## src/rtl/binary_mul_pipe_pkg.sv

```systemverilog
// Shared helpers for the pipelined shift-add multiplier: latency, product width
// and the datapath reset value.
package mul_pkg;

  localparam logic RST_BIT = 1'b0;

  function automatic int mul_latency(input int wb);
    return wb + 1;
  endfunction

  function automatic int prod_w(input int wa, input int wb);
    return wa + wb;
  endfunction

endpackage

```

## src/rtl/binary_mul_pipe_pp_stage.sv

```systemverilog
// One partial-product stage: folds bit b[K] into the accumulator and registers
// the operation's state. The LAST stage doubles as the output register.
module mul_pp_stage
  import mul_pkg::*;
#(
  parameter int WA    = 7,
  parameter int WB    = 7,
  parameter int TAG_W = 4,
  parameter int K     = 0,
  parameter bit LAST  = 1'b0
) (
  input  logic                 clk,
  input  logic                 rst,
  input  logic                 en,
  input  logic                 prev_valid,
  input  logic                 prev_tc,
  input  logic [TAG_W-1:0]     prev_tag,
  input  logic [WA+WB-1:0]     prev_a_ext,
  input  logic [WB-1:0]        prev_b,
  input  logic [WA+WB-1:0]     prev_acc,
  output logic                 valid,
  output logic                 tc,
  output logic [TAG_W-1:0]     tag,
  output logic [WA+WB-1:0]     a_ext,
  output logic [WB-1:0]        b,
  output logic [WA+WB-1:0]     acc
);

  localparam int PW = prod_w(WA, WB);

  logic [PW-1:0] pp;
  logic [PW-1:0] sum;

  always_comb begin
    pp  = prev_b[K] ? (prev_a_ext << K) : '0;
    // The multiplier MSB carries negative weight in two's-complement mode.
    sum = (LAST && prev_tc) ? (prev_acc - pp) : (prev_acc + pp);
  end

  // NOTE: datapath registers are reset explicitly because the LAST stage's
  // acc/tag are the visible p/out_tag, which must read 0 after reset.
  always_ff @(posedge clk) begin
    if (rst) begin
      valid <= RST_BIT;
      tc    <= RST_BIT;
      tag   <= {TAG_W{RST_BIT}};
      a_ext <= {PW{RST_BIT}};
      b     <= {WB{RST_BIT}};
      acc   <= {PW{RST_BIT}};
    end else if (en) begin
      valid <= prev_valid;
      // NOTE: inner stages load bubbles freely; the output stage keeps its
      // last result so p/out_tag hold across invalid cycles.
      if (!LAST || prev_valid) begin
        tc    <= prev_tc;
        tag   <= prev_tag;
        a_ext <= prev_a_ext;
        b     <= prev_b;
        acc   <= sum;
      end
    end
  end

endmodule

```

## src/rtl/binary_mul_pipe.sv

```systemverilog
// Fully pipelined WA x WB shift-add multiplier with per-operation signed mode,
// valid/tag pass-through and a global stall; latency WB+1 enabled cycles.
module binary_mul_pipe
  import mul_pkg::*;
#(
  parameter int WA    = 7,
  parameter int WB    = 7,
  parameter int TAG_W = 4
) (
  input  logic               clk,
  input  logic               rst,
  input  logic               en,
  input  logic               in_valid,
  input  logic               tc,
  input  logic [WA-1:0]      a,
  input  logic [WB-1:0]      b,
  input  logic [TAG_W-1:0]   in_tag,
  output logic               out_valid,
  output logic [WA+WB-1:0]   p,
  output logic [TAG_W-1:0]   out_tag
);

  localparam int PW = prod_w(WA, WB);

  logic             in_valid_q;
  logic             in_tc_q;
  logic [TAG_W-1:0] in_tag_q;
  logic [PW-1:0]    in_a_ext_q;
  logic [WB-1:0]    in_b_q;

  always_ff @(posedge clk) begin
    if (rst) begin
      in_valid_q <= RST_BIT;
      in_tc_q    <= RST_BIT;
      in_tag_q   <= {TAG_W{RST_BIT}};
      in_a_ext_q <= {PW{RST_BIT}};
      in_b_q     <= {WB{RST_BIT}};
    end else if (en) begin
      in_valid_q <= in_valid;
      in_tc_q    <= tc;
      in_tag_q   <= in_tag;
      in_a_ext_q <= {{WB{tc & a[WA-1]}}, a};
      in_b_q     <= b;
    end
  end

  logic             prev_valid [WB];
  logic             prev_tc    [WB];
  logic [TAG_W-1:0] prev_tag   [WB];
  logic [PW-1:0]    prev_a_ext [WB];
  logic [WB-1:0]    prev_b     [WB];
  logic [PW-1:0]    prev_acc   [WB];

  logic             st_valid [WB];
  logic             st_tc    [WB];
  logic [TAG_W-1:0] st_tag   [WB];
  logic [PW-1:0]    st_a_ext [WB];
  logic [WB-1:0]    st_b     [WB];
  logic [PW-1:0]    st_acc   [WB];

  for (genvar k = 0; k < WB; k++) begin : g_stage
    if (k == 0) begin : g_head
      assign prev_valid[k] = in_valid_q;
      assign prev_tc[k]    = in_tc_q;
      assign prev_tag[k]   = in_tag_q;
      assign prev_a_ext[k] = in_a_ext_q;
      assign prev_b[k]     = in_b_q;
      assign prev_acc[k]   = {PW{RST_BIT}};
    end else begin : g_link
      assign prev_valid[k] = st_valid[k-1];
      assign prev_tc[k]    = st_tc[k-1];
      assign prev_tag[k]   = st_tag[k-1];
      assign prev_a_ext[k] = st_a_ext[k-1];
      assign prev_b[k]     = st_b[k-1];
      assign prev_acc[k]   = st_acc[k-1];
    end

    mul_pp_stage #(
      .WA(WA), .WB(WB), .TAG_W(TAG_W), .K(k), .LAST(k == WB - 1)
    ) u_stage (
      .clk        (clk),
      .rst        (rst),
      .en         (en),
      .prev_valid (prev_valid[k]),
      .prev_tc    (prev_tc[k]),
      .prev_tag   (prev_tag[k]),
      .prev_a_ext (prev_a_ext[k]),
      .prev_b     (prev_b[k]),
      .prev_acc   (prev_acc[k]),
      .valid      (st_valid[k]),
      .tc         (st_tc[k]),
      .tag        (st_tag[k]),
      .a_ext      (st_a_ext[k]),
      .b          (st_b[k]),
      .acc        (st_acc[k])
    );
  end

  assign out_valid = st_valid[WB-1];
  assign p         = st_acc[WB-1];
  assign out_tag   = st_tag[WB-1];

endmodule

```

## config.mk

```make
export PLATFORM = asap7
export DESIGN_NAME = binary_mul_pipe
export DESIGN_NICKNAME = d
export VERILOG_FILES = /design/src/rtl/binary_mul_pipe_pkg.sv /design/src/rtl/binary_mul_pipe_pp_stage.sv /design/src/rtl/binary_mul_pipe.sv
export SDC_FILE = /design/constraint.sdc
export NUM_CORES = 1
export LEC_CHECK = 0
export ABC_CLOCK_PERIOD_IN_PS = 960
export BUFFER_PORTS_ARGS = -buffer_cell BUFx3_ASAP7_75t_R
export CORE_MARGIN = 2
export CORE_UTILIZATION = 45
export CORNER = WC
export CTS_CLUSTER_DIAMETER = 30
export CTS_CLUSTER_SIZE = 40
export DETAILED_ROUTE_END_ITERATION = 10
export GPL_ROUTABILITY_DRIVEN = 0
export HOLD_SLACK_MARGIN = 12.0
export PLACE_DENSITY = 0.59
export SYNTH_ARGS = -nofsm -noshare
export SYNTH_HDL_FRONTEND = slang
export SYNTH_SLANG_ARGS = --single-unit
```

## constraint.sdc

```tcl
# times in ps, capacitances in fF
create_clock -name clk -period 960 [get_ports clk]
set_input_delay 96 -clock clk [delete_from_list [all_inputs] [get_ports clk]]
set_output_delay 96 -clock clk [all_outputs]
set_load 2 [all_outputs]
```

==> impl_summary.txt, run 1 <==
----------------------------------------------------
[Logic synthesis]
  Synthesized area per cell ... 0.1252 µm²
  Instance count of the mapped netlist ... 1,389
  Cell area after synthesis ... 173.9 µm²
  Flip-flop and latch count after synthesis ... 218
  Post-synthesis async set-or-reset flop share ... 0%
  Part of the Yosys area used for sequential elements ... 36.56%
  Yosys warning count ... 1
  Net count after synthesis ... 1,425
  Primary FF master, synth ... DFFHQNx1
  Number of different library cells in the post-synthesis netlist ... 37

[Power and ir drop]
  Total chip power ... around 400 µW
  Part of the total power dissipated in sequential elements ... 60.7%
  Switching power share of the total ... 26.71%
  Clock network fraction of total power ... about 22%
  Psw ... 105.2 µW
  Internal power ... 286.7 µW
  Static leakage ... 1.896 µW
  Combinational group share of total power ... 17.7%
  Ratio of total power to cell area ... about 2400 nW/µm²
  Worst voltage drop across the vdd grid ... ~1200 µV

[GRT]
  Global-route wire length before repair ... a little over 4 mm
  Leftover overflow at the end of global routing ... 0
  Number of global-route vias before repair ... between 8,000 and 9,000
  Largest net degree at the start of global routing ... 78
  GRT Total Usage ... around 5.2%

[Floorplan]
  Chip Height ... ~24 µm
  Die area ... 559.6 µm²
  Boundary pin count ... 42
  Width of the chip ... 23.66 µm
  CORE AREA ... 381.1 µm²
  Floorplan row count ... 72
  Effective utilization at floorplan ... approximately 46%

[STA]
  Tcrit/Tclk final ... 73.37%
  Pin slew with the least headroom to its limit ... 228.8 ps
  Hold violation total from the final report ... 0
  Max Clk Rate ... 1.420 GHz
  Setup repair after global routing missed its margin ... false
  Pins Over Slew Limit ... 0
  Rel. slew slack ... 28.51%
  Hold slack ... 16.60 ps
  Accumulated negative setup slack ... 0 ps
  Finish-stage setup viols ... 0
  Clock skew after layout ... 13.86 ps
  Crit path time final ... slightly above 700 ps

[Critical path]
  Launch point of the worst reg-to-reg path ... g_stage[4].u_stage.b[5]
  Critical path peak fanout ... 10
  WS Path Type ... reg2reg
  Arrival @ worst endpoint ... 814 ps
  Setup slack of the worst register-to-register path ... 256 ps
  Critical path capture point type ... flop
  Startpoint types ... flop
  Worst stage delay on the critical path ... 133 ps
  Cell with the biggest individual delay on the critical path ... DFFHQNx1
  Worst-case reg-to-reg path depth ... 14
  Reg-to-reg critical path endpoint ... g_stage[5].u_stage.acc[13]
  Top cell by count, worst path ... MAJx2
  Required time of the worst setup path ... about 1100 ps
  Worst setup startpoint ... g_stage[4].u_stage.b[5]
  Crit path cell chain ... OR3x1 > INVx1 > FAx1 > INVx1 > FAx1 > FAx1 > INVx1 > MAJx2 > MAJx2 > MAJx2 > MAJx2 > XNOR2x2 > AO21x1 > AND2x2

[Placement]
  Sum of net half-perimeters after detailed placement ... between 1.5 and 2 mm
  Cell total after placement ... 1,291
  Number of buffers added on ports ... between 40 and 50

[Cells and area]
  Layout net count ... 1,214
  Synthesis-to-layout area growth ... -5.459%
  Post-Layout Cell Count ... 1,321
  Combined flip-flop and latch cell area ... approximately 64 µm²
  Fraction of layout cells with a size suffix above 1 ... 38.74%
  Area of the multi-input gates ... 83.41 µm²
  Most frequent cells in the layout ... DFFHQNx1 (218), NAND2x1 (202), OA211x2 (198), INVx1 (119), XNOR2x2 (50)
  Layout filler cell count ... 1,893
  Leading cell type in the layout, fill and taps excluded ... DFFHQNx1
  Number of inserted diodes ... 0

[CTS]
  Maximum count of clock buffers along a single path ... 3
  H-tree Lvls ... 1
  Clk Latency, worst-skew pair ... around 130 ps
  Clock tree from TritonCTS ... built
  Number of clock sinks ... 218
  Total CTS buffers ... 9
  Clock-pin transition on the worst setup and hold timing paths ... 60 ps
  Setup bufs post-CTS ... 0
  Root buffer cell ... BUFx4

[Run]
  Number of max-capacitance violations reported ... 0

[Worst hold path]
  Hold-critical path depth ... 2
  Hold Path Class ... in2reg
  End point of the worst hold path ... g_stage[6].u_stage.acc[9]
  Min-delay src ... rst

[Drt]
  Remaining antenna violation count after routing ... 0
  Detailed-route via count ... roughly 9,400
  Wire length after detailed routing ... 2.418 mm
  Detail-routed via count per cell ... 7.091
  Post-detailed-route wirelength per cell ... 1.830 µm
  1st-iter DRT viols ... between 300 and 400
  First-pass iteration count of the detailed router ... 4
  Remaining DRCs ... 0

[Outcome]
  Result of the run ... finished, final reports clean

----------------------------------------------------
-- what timing repair did --
| item | 4_1_cts | 5_1_grt |
|---|---|---|
| endpoints found under the hold margin | 19 | 1 |
| hold buffers | 19 | 1 |
| gates resized for setup | 0 | 0 |
-- worst max-delay path, delay by kind of cell, from the launching register on --
family / cells / cell delay, ps
AOI/OAI and AO/OA: 1 / 26
and+or+nand+nor: 2 / 93
xor gates and xnor gates: 1 / 44
adders and majority gates: 7 / 312
DFF: 1 / 133
buffers and inverters: 3 / 77
-- power by group through the flow --
| stage | Combinational (µW) | Clock (µW) | Sequential [µW] |
|---|---|---|---|
| global placement | 68.8 | 0 | 248 |
| global route | 73.9 | 92.9 | 240 |
| floorplan | 77.7 | 0 | 244 |
| detailed placement | 69.0 | 0 | 248 |
| CTS | 70.3 | 87.9 | 239 |
| finish | 69.9 | 85.1 | 239 |
-- cells in the mapped netlist (all sizes together), types with 19 or more instances --
library cell	n	share of area [%]
BUF	291	12
DFFHQN	218	37
NAND2	202	10
OA211	198	13
INV	121	3.0
XNOR2	54	5.0
OR3	40	2.0
NOR2	33	1.7
AO21	29	1.5
OA21	29	1.7
OR2	29	1.5
MAJ	22	1.7
AND2	21	1.1
OAI21	19	1.3
-- area by class of cell --
class	instances	share of cell area [%]
Inverter	121	3.273
Clock buffer	9	0.8249
Timing Repair Buffer	69	3.663
Multi-Input combinational cell	759	50.75
Tap cell	144	2.555
Clock inverter	1	0.2661
Sequential cell	218	38.67
-- metal layers --
metal | vias to the layer above | global-route usage [%] | wire length [µm]
M7 | - | 0 | 0
M3 | 194 | 10.76 | 1227
M2 | 5195 | 12.37 | 1064
M6 | 0 | 0 | 0
M4 | 40 | 1.026 | 88
M5 | 0 | 0.7023 | 37
M1 | 3938 | - | -
-- worst max-delay path by stage --
stage / to / slack (ps)
6_report: g_stage[5].u_stage.acc[13] / 256
5_1_grt: g_stage[5].u_stage.acc[13] / 221
4_1_cts: g_stage[5].u_stage.acc[13] / 251
3_5_place_dp: g_stage[5].u_stage.acc[13] / 259
3_3_place_gp: g_stage[5].u_stage.acc[13] / 264
2_1_floorplan: g_stage[5].u_stage.acc[13] / 296
-- per-stage QoR --
step                      setup WS, ps  util (%)  cell area (µm²)
after floorplan                  296.2         -            173.9
after global placement           264.3     42.28            161.1
after detailed placement         258.7     42.28            161.1
after CTS                        250.6     43.12            164.3
after global routing             220.8     43.14            164.4
final                            255.6     43.14            164.4
-- flip-flops by register name, indices dropped and copies added (netlist names) --
register               cells
in_b_q                     7
g_stage.u_stage.acc       87
g_stage.u_stage.tag       28
g_stage.u_stage.valid      7
g_stage.u_stage.a_ext     48
g_stage.u_stage.tc         6
g_stage.u_stage.b         21
in_valid_q                 1
in_a_ext_q                 8
in_tag_q                   4
in_tc_q                    1
-- logic make-up after synthesis --
family	synth area share, %
flops	36.56
compound gates	20.83
buf+inv	15.46
fa+ha+maj	3.187
xor+xnor	6.306
simple gates	17.65
Power figures use the tool's default switching activity.
==> inputs of run 2 (changes only) <==
--- a/config.mk
+++ b/config.mk
@@ -5,7 +5,8 @@
 export SDC_FILE = /design/constraint.sdc
 export NUM_CORES = 1
 export LEC_CHECK = 0
-export ABC_CLOCK_PERIOD_IN_PS = 960
+export ABC_AREA = 1
+export ABC_CLOCK_PERIOD_IN_PS = 595
 export BUFFER_PORTS_ARGS = -buffer_cell BUFx3_ASAP7_75t_R
 export CORE_MARGIN = 2
 export CORE_UTILIZATION = 45
@@ -15,7 +16,7 @@
 export DETAILED_ROUTE_END_ITERATION = 10
 export GPL_ROUTABILITY_DRIVEN = 0
 export HOLD_SLACK_MARGIN = 12.0
-export PLACE_DENSITY = 0.59
+export PLACE_DENSITY = 0.62
 export SYNTH_ARGS = -nofsm -noshare
 export SYNTH_HDL_FRONTEND = slang
 export SYNTH_SLANG_ARGS = --single-unit
==> constraint.sdc (replaced) <==
# times in ps, capacitances in fF
create_clock -name clk -period 595 [get_ports clk]
set_input_delay 59.5 -clock clk [delete_from_list [all_inputs] [get_ports clk]]
set_output_delay 59.5 -clock clk [all_outputs]
set_load 2 [all_outputs]
==> run 2 against run 1 <==
Net effect:
- combinational power increased by 73%
- synthesized cell count decreased by 12%
- routed wire length increased by 1.6%
- largest cell class unchanged
- fmax increased by 26%
- total power increased by 62%
- sequential share of layout area decreased by 0.61 points
- register-to-register slack got worse by 220 ps
- cell area increased by 1.6%
- flip-flop and latch count unchanged
==> impl_summary.txt, run 2 <==
----------------------------------------------------
[Outcome]
  Result of the run ... finished, final reports clean

[Drt]
  Post-detailed-route wirelength per cell ... 1.769 µm
  First-pass iteration count of the detailed router ... 3
  Remaining DRCs ... 0
  Wire length after detailed routing ... 2.456 mm
  Top layer reached by signal wires ... M5
  Detailed-route via count ... ~9,400
  1st-iter DRT viols ... 221
  Remaining antenna violation count after routing ... 0
  Length of routed M3 wiring ... ~1.2 mm
  Detail-routed via count per cell ... 6.790
  WL M4 ... 102 µm
  M2 wire length ... 1.097 mm

[Logic synthesis]
  Fraction of synthesized cell area taken by the top area cell type ... 40.00%
  Part of the Yosys area used for sequential elements ... 40.00%
  Yosys warning count ... 1
  Most common cell in the synthesized netlist ... DFFHQNx1
  Number of different library cells in the post-synthesis netlist ... 28
  Cell area after synthesis ... 158.9 µm²
  Post-synthesis async set-or-reset flop share ... 0%
  Instance count of the mapped netlist ... 1,222
  Flip-flop and latch count after synthesis ... 218
  Primary FF master, synth ... DFFHQNx1
  Commonest cells post-synth ... DFFHQNx1 (218), AOI21x1 (174), AO21x1 (155)
  Cells taking the most area after synthesis ... DFFHQNx1 (40%), AOI21x1 (13%), AO21x1 (8.5%)
  Library cell occupying the most area in the post-synthesis netlist ... DFFHQNx1
  Synthesized area per cell ... approximately 0.13 µm²
  Net count after synthesis ... 1,258

[Critical path]
  Critical path peak fanout ... 4
  Critical path capture point type ... flop
  Startpoint types ... flop
  Arrival @ worst endpoint ... 669 ps
  Required time of the worst setup path ... 707 ps
  WS Path Type ... reg2reg

[Cells and area]
  Utilization of the core after routing ... 47.85%
  Number of inserted diodes ... 0
  Leading cell type in the layout, fill and taps excluded ... DFFHQNx1
  Area of the multi-input gates ... 82.14 µm²
  Layout net count ... 1,287
  Synthesis-to-layout area growth ... 5.111%
  Layout filler cell count ... 1,789
  Post-Layout Cell Count ... 1,388
  Combined flip-flop and latch cell area ... 63.57 µm²
  Register with the most flip-flops ... g_stage.u_stage.acc
  Most frequent cells in the layout ... DFFHQNx1 (218), AOI21x1 (174), AO21x1 (155), INVx1 (134), OA21x2 (125)
  Number of flip-flops under the largest register name ... 87
  Fraction of layout cells with a size suffix above 1 ... around 30%
  Largest registers in the final layout ... g_stage.u_stage.acc: 87 flops, g_stage.u_stage.a_ext: 48 flops, g_stage.u_stage.tag: 28 flops

[STA]
  Tcrit/Tclk final ... 93.66%
  Setup repair after global routing missed its margin ... false
  Hold violation total from the final report ... 0
  Hold slack ... 19.72 ps
  Accumulated negative setup slack ... 0 ps
  Rel. slew slack ... 27.49%
  Max Clk Rate ... approximately 1.8 GHz
  Clock skew after layout ... 12.51 ps
  Finish-stage setup viols ... 0
  Pins Over Slew Limit ... 0
  Pin slew with the least headroom to its limit ... 232.0 ps
  Crit path time final ... 557.2 ps

[CTS]
  Total CTS buffers ... 9
  Clock tree from TritonCTS ... built
  Setup bufs post-CTS ... 0
  Clock-pin transition on the worst setup and hold timing paths ... 57 ps
  Maximum count of clock buffers along a single path ... 3
  Root buffer cell ... BUFx4
  Number of clock sinks ... 218
  Clk Latency, worst-skew pair ... 129 ps
  H-tree Lvls ... 1
  Post-CTS Hold Fix Bufs ... 49

[Floorplan]
  Chip Height ... approximately 23 µm
  Floorplan row count ... 69
  Effective utilization at floorplan ... between 40 and 50%
  CORE AREA ... 349.1 µm²
  Boundary pin count ... 42
  Width of the chip ... 22.79 µm
  Die area ... 519.4 µm²

[Placement]
  Sum of net half-perimeters after detailed placement ... 1.663 mm
  Number of buffers added on ports ... 41
  Cell total after placement ... 1,327

[GRT]
  Leftover overflow at the end of global routing ... 0
  Global-route wire length before repair ... just over 4 mm
  Largest net degree at the start of global routing ... 102
  GRT Total Usage ... 5.725%
  Number of global-route vias before repair ... 8,836

[Power and ir drop]
  Static leakage ... 1.983 µW
  Ratio of total power to cell area ... between 3000 and 4000 nW/µm²
  Worst voltage drop across the vdd grid ... ~1800 µV

[Worst hold path]
  Hold Path Class ... in2reg

[Run]
  Number of max-capacitance violations reported ... 0

----------------------------------------------------
[run 2: changes by cell type in the layout (fill, tap and decap cells not counted), sizes merged, moves of 17 or more]
| cell | delta |
|---|---|
| OA211 | -182 |
| AOI21 | +166 |
| NAND2 | -142 |
| AO21 | +127 |
| OA21 | +96 |
| NOR2 | +44 |
| BUF | +41 |
| XNOR2 | -41 |
| OR3 | -33 |
| XOR2 | +26 |
| OR2 | -24 |
| INV | +19 |
| MAJ | -17 |
[run 2: routing by layer]
layer	track usage [%]	up-vias
M7	0	-
M6	0	0
M5	0.6749	0
M4	1.060	25
M3	11.90	173
M2	13.94	5218
M1	-	4008
[run 2: cell families after synthesis]
family	count (synthesis)	share of synthesized area [%]
xor+xnor	53	5.349
fa+ha+maj	18	2.083
buf+inv	232	8.304
compound gates	500	32.74
simple gates	201	11.52
flops	218	40.00
[run 2: path summary, 6_finish.rpt]
check,startpoint,end,slack [ps],cells past startpoint
worst max-delay path,g_stage[4].u_stage.b[5],g_stage[5].u_stage.acc[12],38,12
worst min-delay path,in_tag[0],in_tag_q[0],20,4
worst max register to register,g_stage[4].u_stage.b[5],g_stage[5].u_stage.acc[12],38,12
worst min register to register,g_stage[4].u_stage.b[6],g_stage[5].u_stage.b[6],64,1
[run 2: critical path: stages, from the launching register on]
cell and delay (ps):
DFFHQNx1 109, NOR2x1 33, AND2x2 38, FAx1 29
INVx1 27, FAx1 55, INVx1 29, MAJx2 45
AO21x1 37, AO21x1 34, AND2x2 30, XOR2x2 46
OA21x2 30
[run 2: power by group]
group          switching (µW)  internal [µW]  leakage [µW]
clock                    99.4           37.7        0.0304
combinational            61.3           58.4          1.35
sequential               15.7            362         0.600
[run 2: final cells by class]
type                            instances  share of cell area (%)
Inverter                              140                   3.780
Sequential cell                       218                   38.06
Clock buffer                            9                  0.8118
Timing Repair Buffer                  110                   5.499
Multi-Input combinational cell        772                   49.18
Clock inverter                          1                  0.2619
Tap cell                              138                   2.409
[run 2: per-stage QoR]
| stage | worst slack, ps | power (µW) | cell area [µm²] |
|---|---|---|---|
| 6_report | 37.75 | 636.8 | 167.0 |
| 3_5_place_dp | 37.96 | 509.7 | 161.4 |
| 5_1_grt | 11.33 | 657.7 | 167.0 |
| 4_1_cts | 31.95 | 641.4 | 166.9 |
| 2_1_floorplan | 35.01 | 497.7 | 158.9 |
| 3_3_place_gp | 42.15 | 509.1 | 161.4 |
==> inputs of run 3 (changes only) <==
--- a/config.mk
+++ b/config.mk
@@ -8,6 +8,7 @@
 export ABC_AREA = 1
 export ABC_CLOCK_PERIOD_IN_PS = 595
 export BUFFER_PORTS_ARGS = -buffer_cell BUFx3_ASAP7_75t_R
+export CORE_ASPECT_RATIO = 0.7
 export CORE_MARGIN = 2
 export CORE_UTILIZATION = 45
 export CORNER = WC
==> run 3 against run 2 <==
Net effect:
- highest routed layer unchanged
- cell area down 0.76%
- clock-buffer cell count unchanged
- routed wire length up 3.2%
- register-to-register slack worse by 4 ps
- critical path type unchanged
- largest cell class unchanged
- clock power up 31%
- core utilization up 0.33 points
- first-iteration DRC count down 0.90%
- sequential share of layout area up 0.29 points
==> impl_summary.txt, run 3 (synthesis gave the netlist of run 2 again) <==
----------------------------------------------------
[Outcome]
  Result of the run ... finished, final reports clean

[Power and ir drop]
  Internal power ... around 500 µW
  Clock network fraction of total power ... 26.5%
  Switching power share of the total ... between 20% and 30%
  Combinational group share of total power ... 17.5%
  Static leakage ... 1.986 µW
  Psw ... 185.1 µW
  Worst voltage drop across the vdd grid ... 1913 µV
  Part of the total power dissipated in sequential elements ... 56.0%
  Ratio of total power to cell area ... 4097 nW/µm²

[Drt]
  Wire length after detailed routing ... 2.535 mm
  1st-iter DRT viols ... 219
  Detail-routed via count per cell ... 6.986
  Remaining DRCs ... 0
  Detailed-route via count ... 9,375
  Post-detailed-route wirelength per cell ... about 1.9 µm
  First-pass iteration count of the detailed router ... 4
  Remaining antenna violation count after routing ... 0

[Critical path]
  Cell with the biggest individual delay on the critical path ... DFFHQNx1
  Worst-case reg-to-reg path depth ... 12
  Arrival @ worst endpoint ... 648 ps
  Crit path cell chain ... NOR2x1 > AND2x2 > FAx1 > INVx1 > FAx1 > INVx1 > MAJx2 > AO21x1 > AO21x1 > AND2x2 > XOR2x2 > OA21x2
  Bufs and invs on worst path ... 2
  CP delay by family, top ... adder cells
  Required time of the worst setup path ... about 700 ps
  Worst stage delay on the critical path ... 102 ps
  Critical path peak fanout ... 4
  Number of gates on the worst path with buffers counted ... 12
  Critical path capture point type ... flop
  WS Path Type ... reg2reg
  Startpoint types ... flop

[STA]
  Pins Over Slew Limit ... 0
  Max Clk Rate ... 1.781 GHz
  Tcrit/Tclk final ... 94.36%
  Setup repair after global routing missed its margin ... false
  Hold violation total from the final report ... 0
  Rel. slew slack ... about 30%
  Crit path time final ... ~560 ps
  Pin slew with the least headroom to its limit ... 221.9 ps
  Accumulated negative setup slack ... 0 ps
  Finish-stage setup viols ... 0
  Clock skew after layout ... about 7.8 ps
  Hold slack ... about 20 ps

[Cells and area]
  Register with the most flip-flops ... g_stage.u_stage.acc
  Number of flip-flops under the largest register name ... 87
  Layout filler cell count ... ~1,700
  Fraction of layout cells with a size suffix above 1 ... ~28%
  Largest registers in the final layout ... g_stage.u_stage.acc: 87 flops, g_stage.u_stage.a_ext: 48 flops, g_stage.u_stage.tag: 28 flops
  Post-Layout Cell Count ... 1,342
  Synthesis-to-layout area growth ... 4.313%
  Layout net count ... between 1,000 and 1,500
  Most frequent cells in the layout ... DFFHQNx1 (218), AOI21x1 (174), AO21x1 (155), INVx1 (134), OA21x2 (125)
  Number of inserted diodes ... 0
  Leading cell type in the layout, fill and taps excluded ... DFFHQNx1

[Floorplan]
  Floorplan row count ... 57
  Chip Height ... 19.72 µm
  CORE AREA ... 344.1 µm²
  Die area ... 521.8 µm²
  Width of the chip ... 26.46 µm
  Effective utilization at floorplan ... between 40% and 50%
  Boundary pin count ... 42

[Placement]
  Cell total after placement ... 1,304
  Number of buffers added on ports ... 41
  Sum of net half-perimeters after detailed placement ... ~1.7 mm

[CTS]
  Clock-pin transition on the worst setup and hold timing paths ... 34 ps
  Setup bufs post-CTS ... 0
  Total CTS buffers ... 9
  Number of clock sinks ... roughly 220
  H-tree Lvls ... 1
  Maximum count of clock buffers along a single path ... 3
  Clock tree from TritonCTS ... built
  Clk Latency, worst-skew pair ... 110 ps
  Root buffer cell ... BUFx8

[GRT]
  M2 capacity usage during global routing ... between 10% and 20%
  Largest net degree at the start of global routing ... 89
  GR peak layer ... M2
  Number of global-route vias before repair ... 8,768
  M3 track demand over resource ... between 10% and 20%
  M4 track demand over resource ... 1.110%
  Leftover overflow at the end of global routing ... 0
  Global-route wire length before repair ... 4.243 mm
  GRT Total Usage ... 5.884%

[Run]
  Number of max-capacitance violations reported ... 0

[Worst hold path]
  Hold Path Class ... in2reg
  Hold-critical path depth ... 3

----------------------------------------------------
[run 3: worst min-delay path, delay by kind of cell]
family	cells	cell delay [ps]
compound gates	1	46
buf+inv	2	47
[run 3: layout make-up]
class	count	area (µm²)	area share, %
multi-input combinational	772	82.14	49.56
timing repair buffer	88	7.523	4.539
inverter	140	6.313	3.809
clock inverter	1	0.4374	0.2639
clock buffer	9	2.449	1.478
tap	114	3.324	2.005
sequential	218	63.57	38.35
[run 3: routing by layer]
metal	share of wire [%]	routed length, µm	up-vias
M1	-	-	3964
M6	0	0	0
M7	0	0	-
M3	44	1109	180
M2	51	1281	5193
M5	1.9	48	0
M4	3.8	96	38
[run 3: through the flow]
stage               total power (µW)  setup WS [ps]  instance area [µm²]  utilization (%)
floorplan                      497.7          35.01                158.9                -
global placement               509.8          41.42                160.8            46.75
detailed placement             510.3          36.35                160.8            46.75
CTS                            683.4          31.72                165.8            48.18
global route                   700.0          5.263                165.8            48.18
finish                         679.1          33.59                165.8            48.18
[run 3: repair_timing]
| action | CTS | global route |
|---|---|---|
| resized for setup | 0 | 0 |
| hold buffers | 28 | 0 |
| endpoints found under the hold margin | 52 | 0 |
[run 3: path summary, 6_finish.rpt]
path	endpoint	from	slack [ps]
setup / recovery	g_stage[5].u_stage.acc[12]	g_stage[4].u_stage.b[5]	34
hold / removal	in_tag_q[0]	in_tag[0]	20
setup reg to reg	g_stage[5].u_stage.acc[12]	g_stage[4].u_stage.b[5]	34
hold reg to reg	g_stage[1].u_stage.b[5]	g_stage[0].u_stage.b[5]	68
[run 3: power by group through the flow]
stage / Clock, µW / Sequential, µW / Combinational [µW]
after global placement: 0 / 393 / 117
after floorplan: 0 / 389 / 109
after global routing: 192 / 381 / 126
final: 180 / 380 / 119
after CTS: 183 / 381 / 120
after detailed placement: 0 / 393 / 117
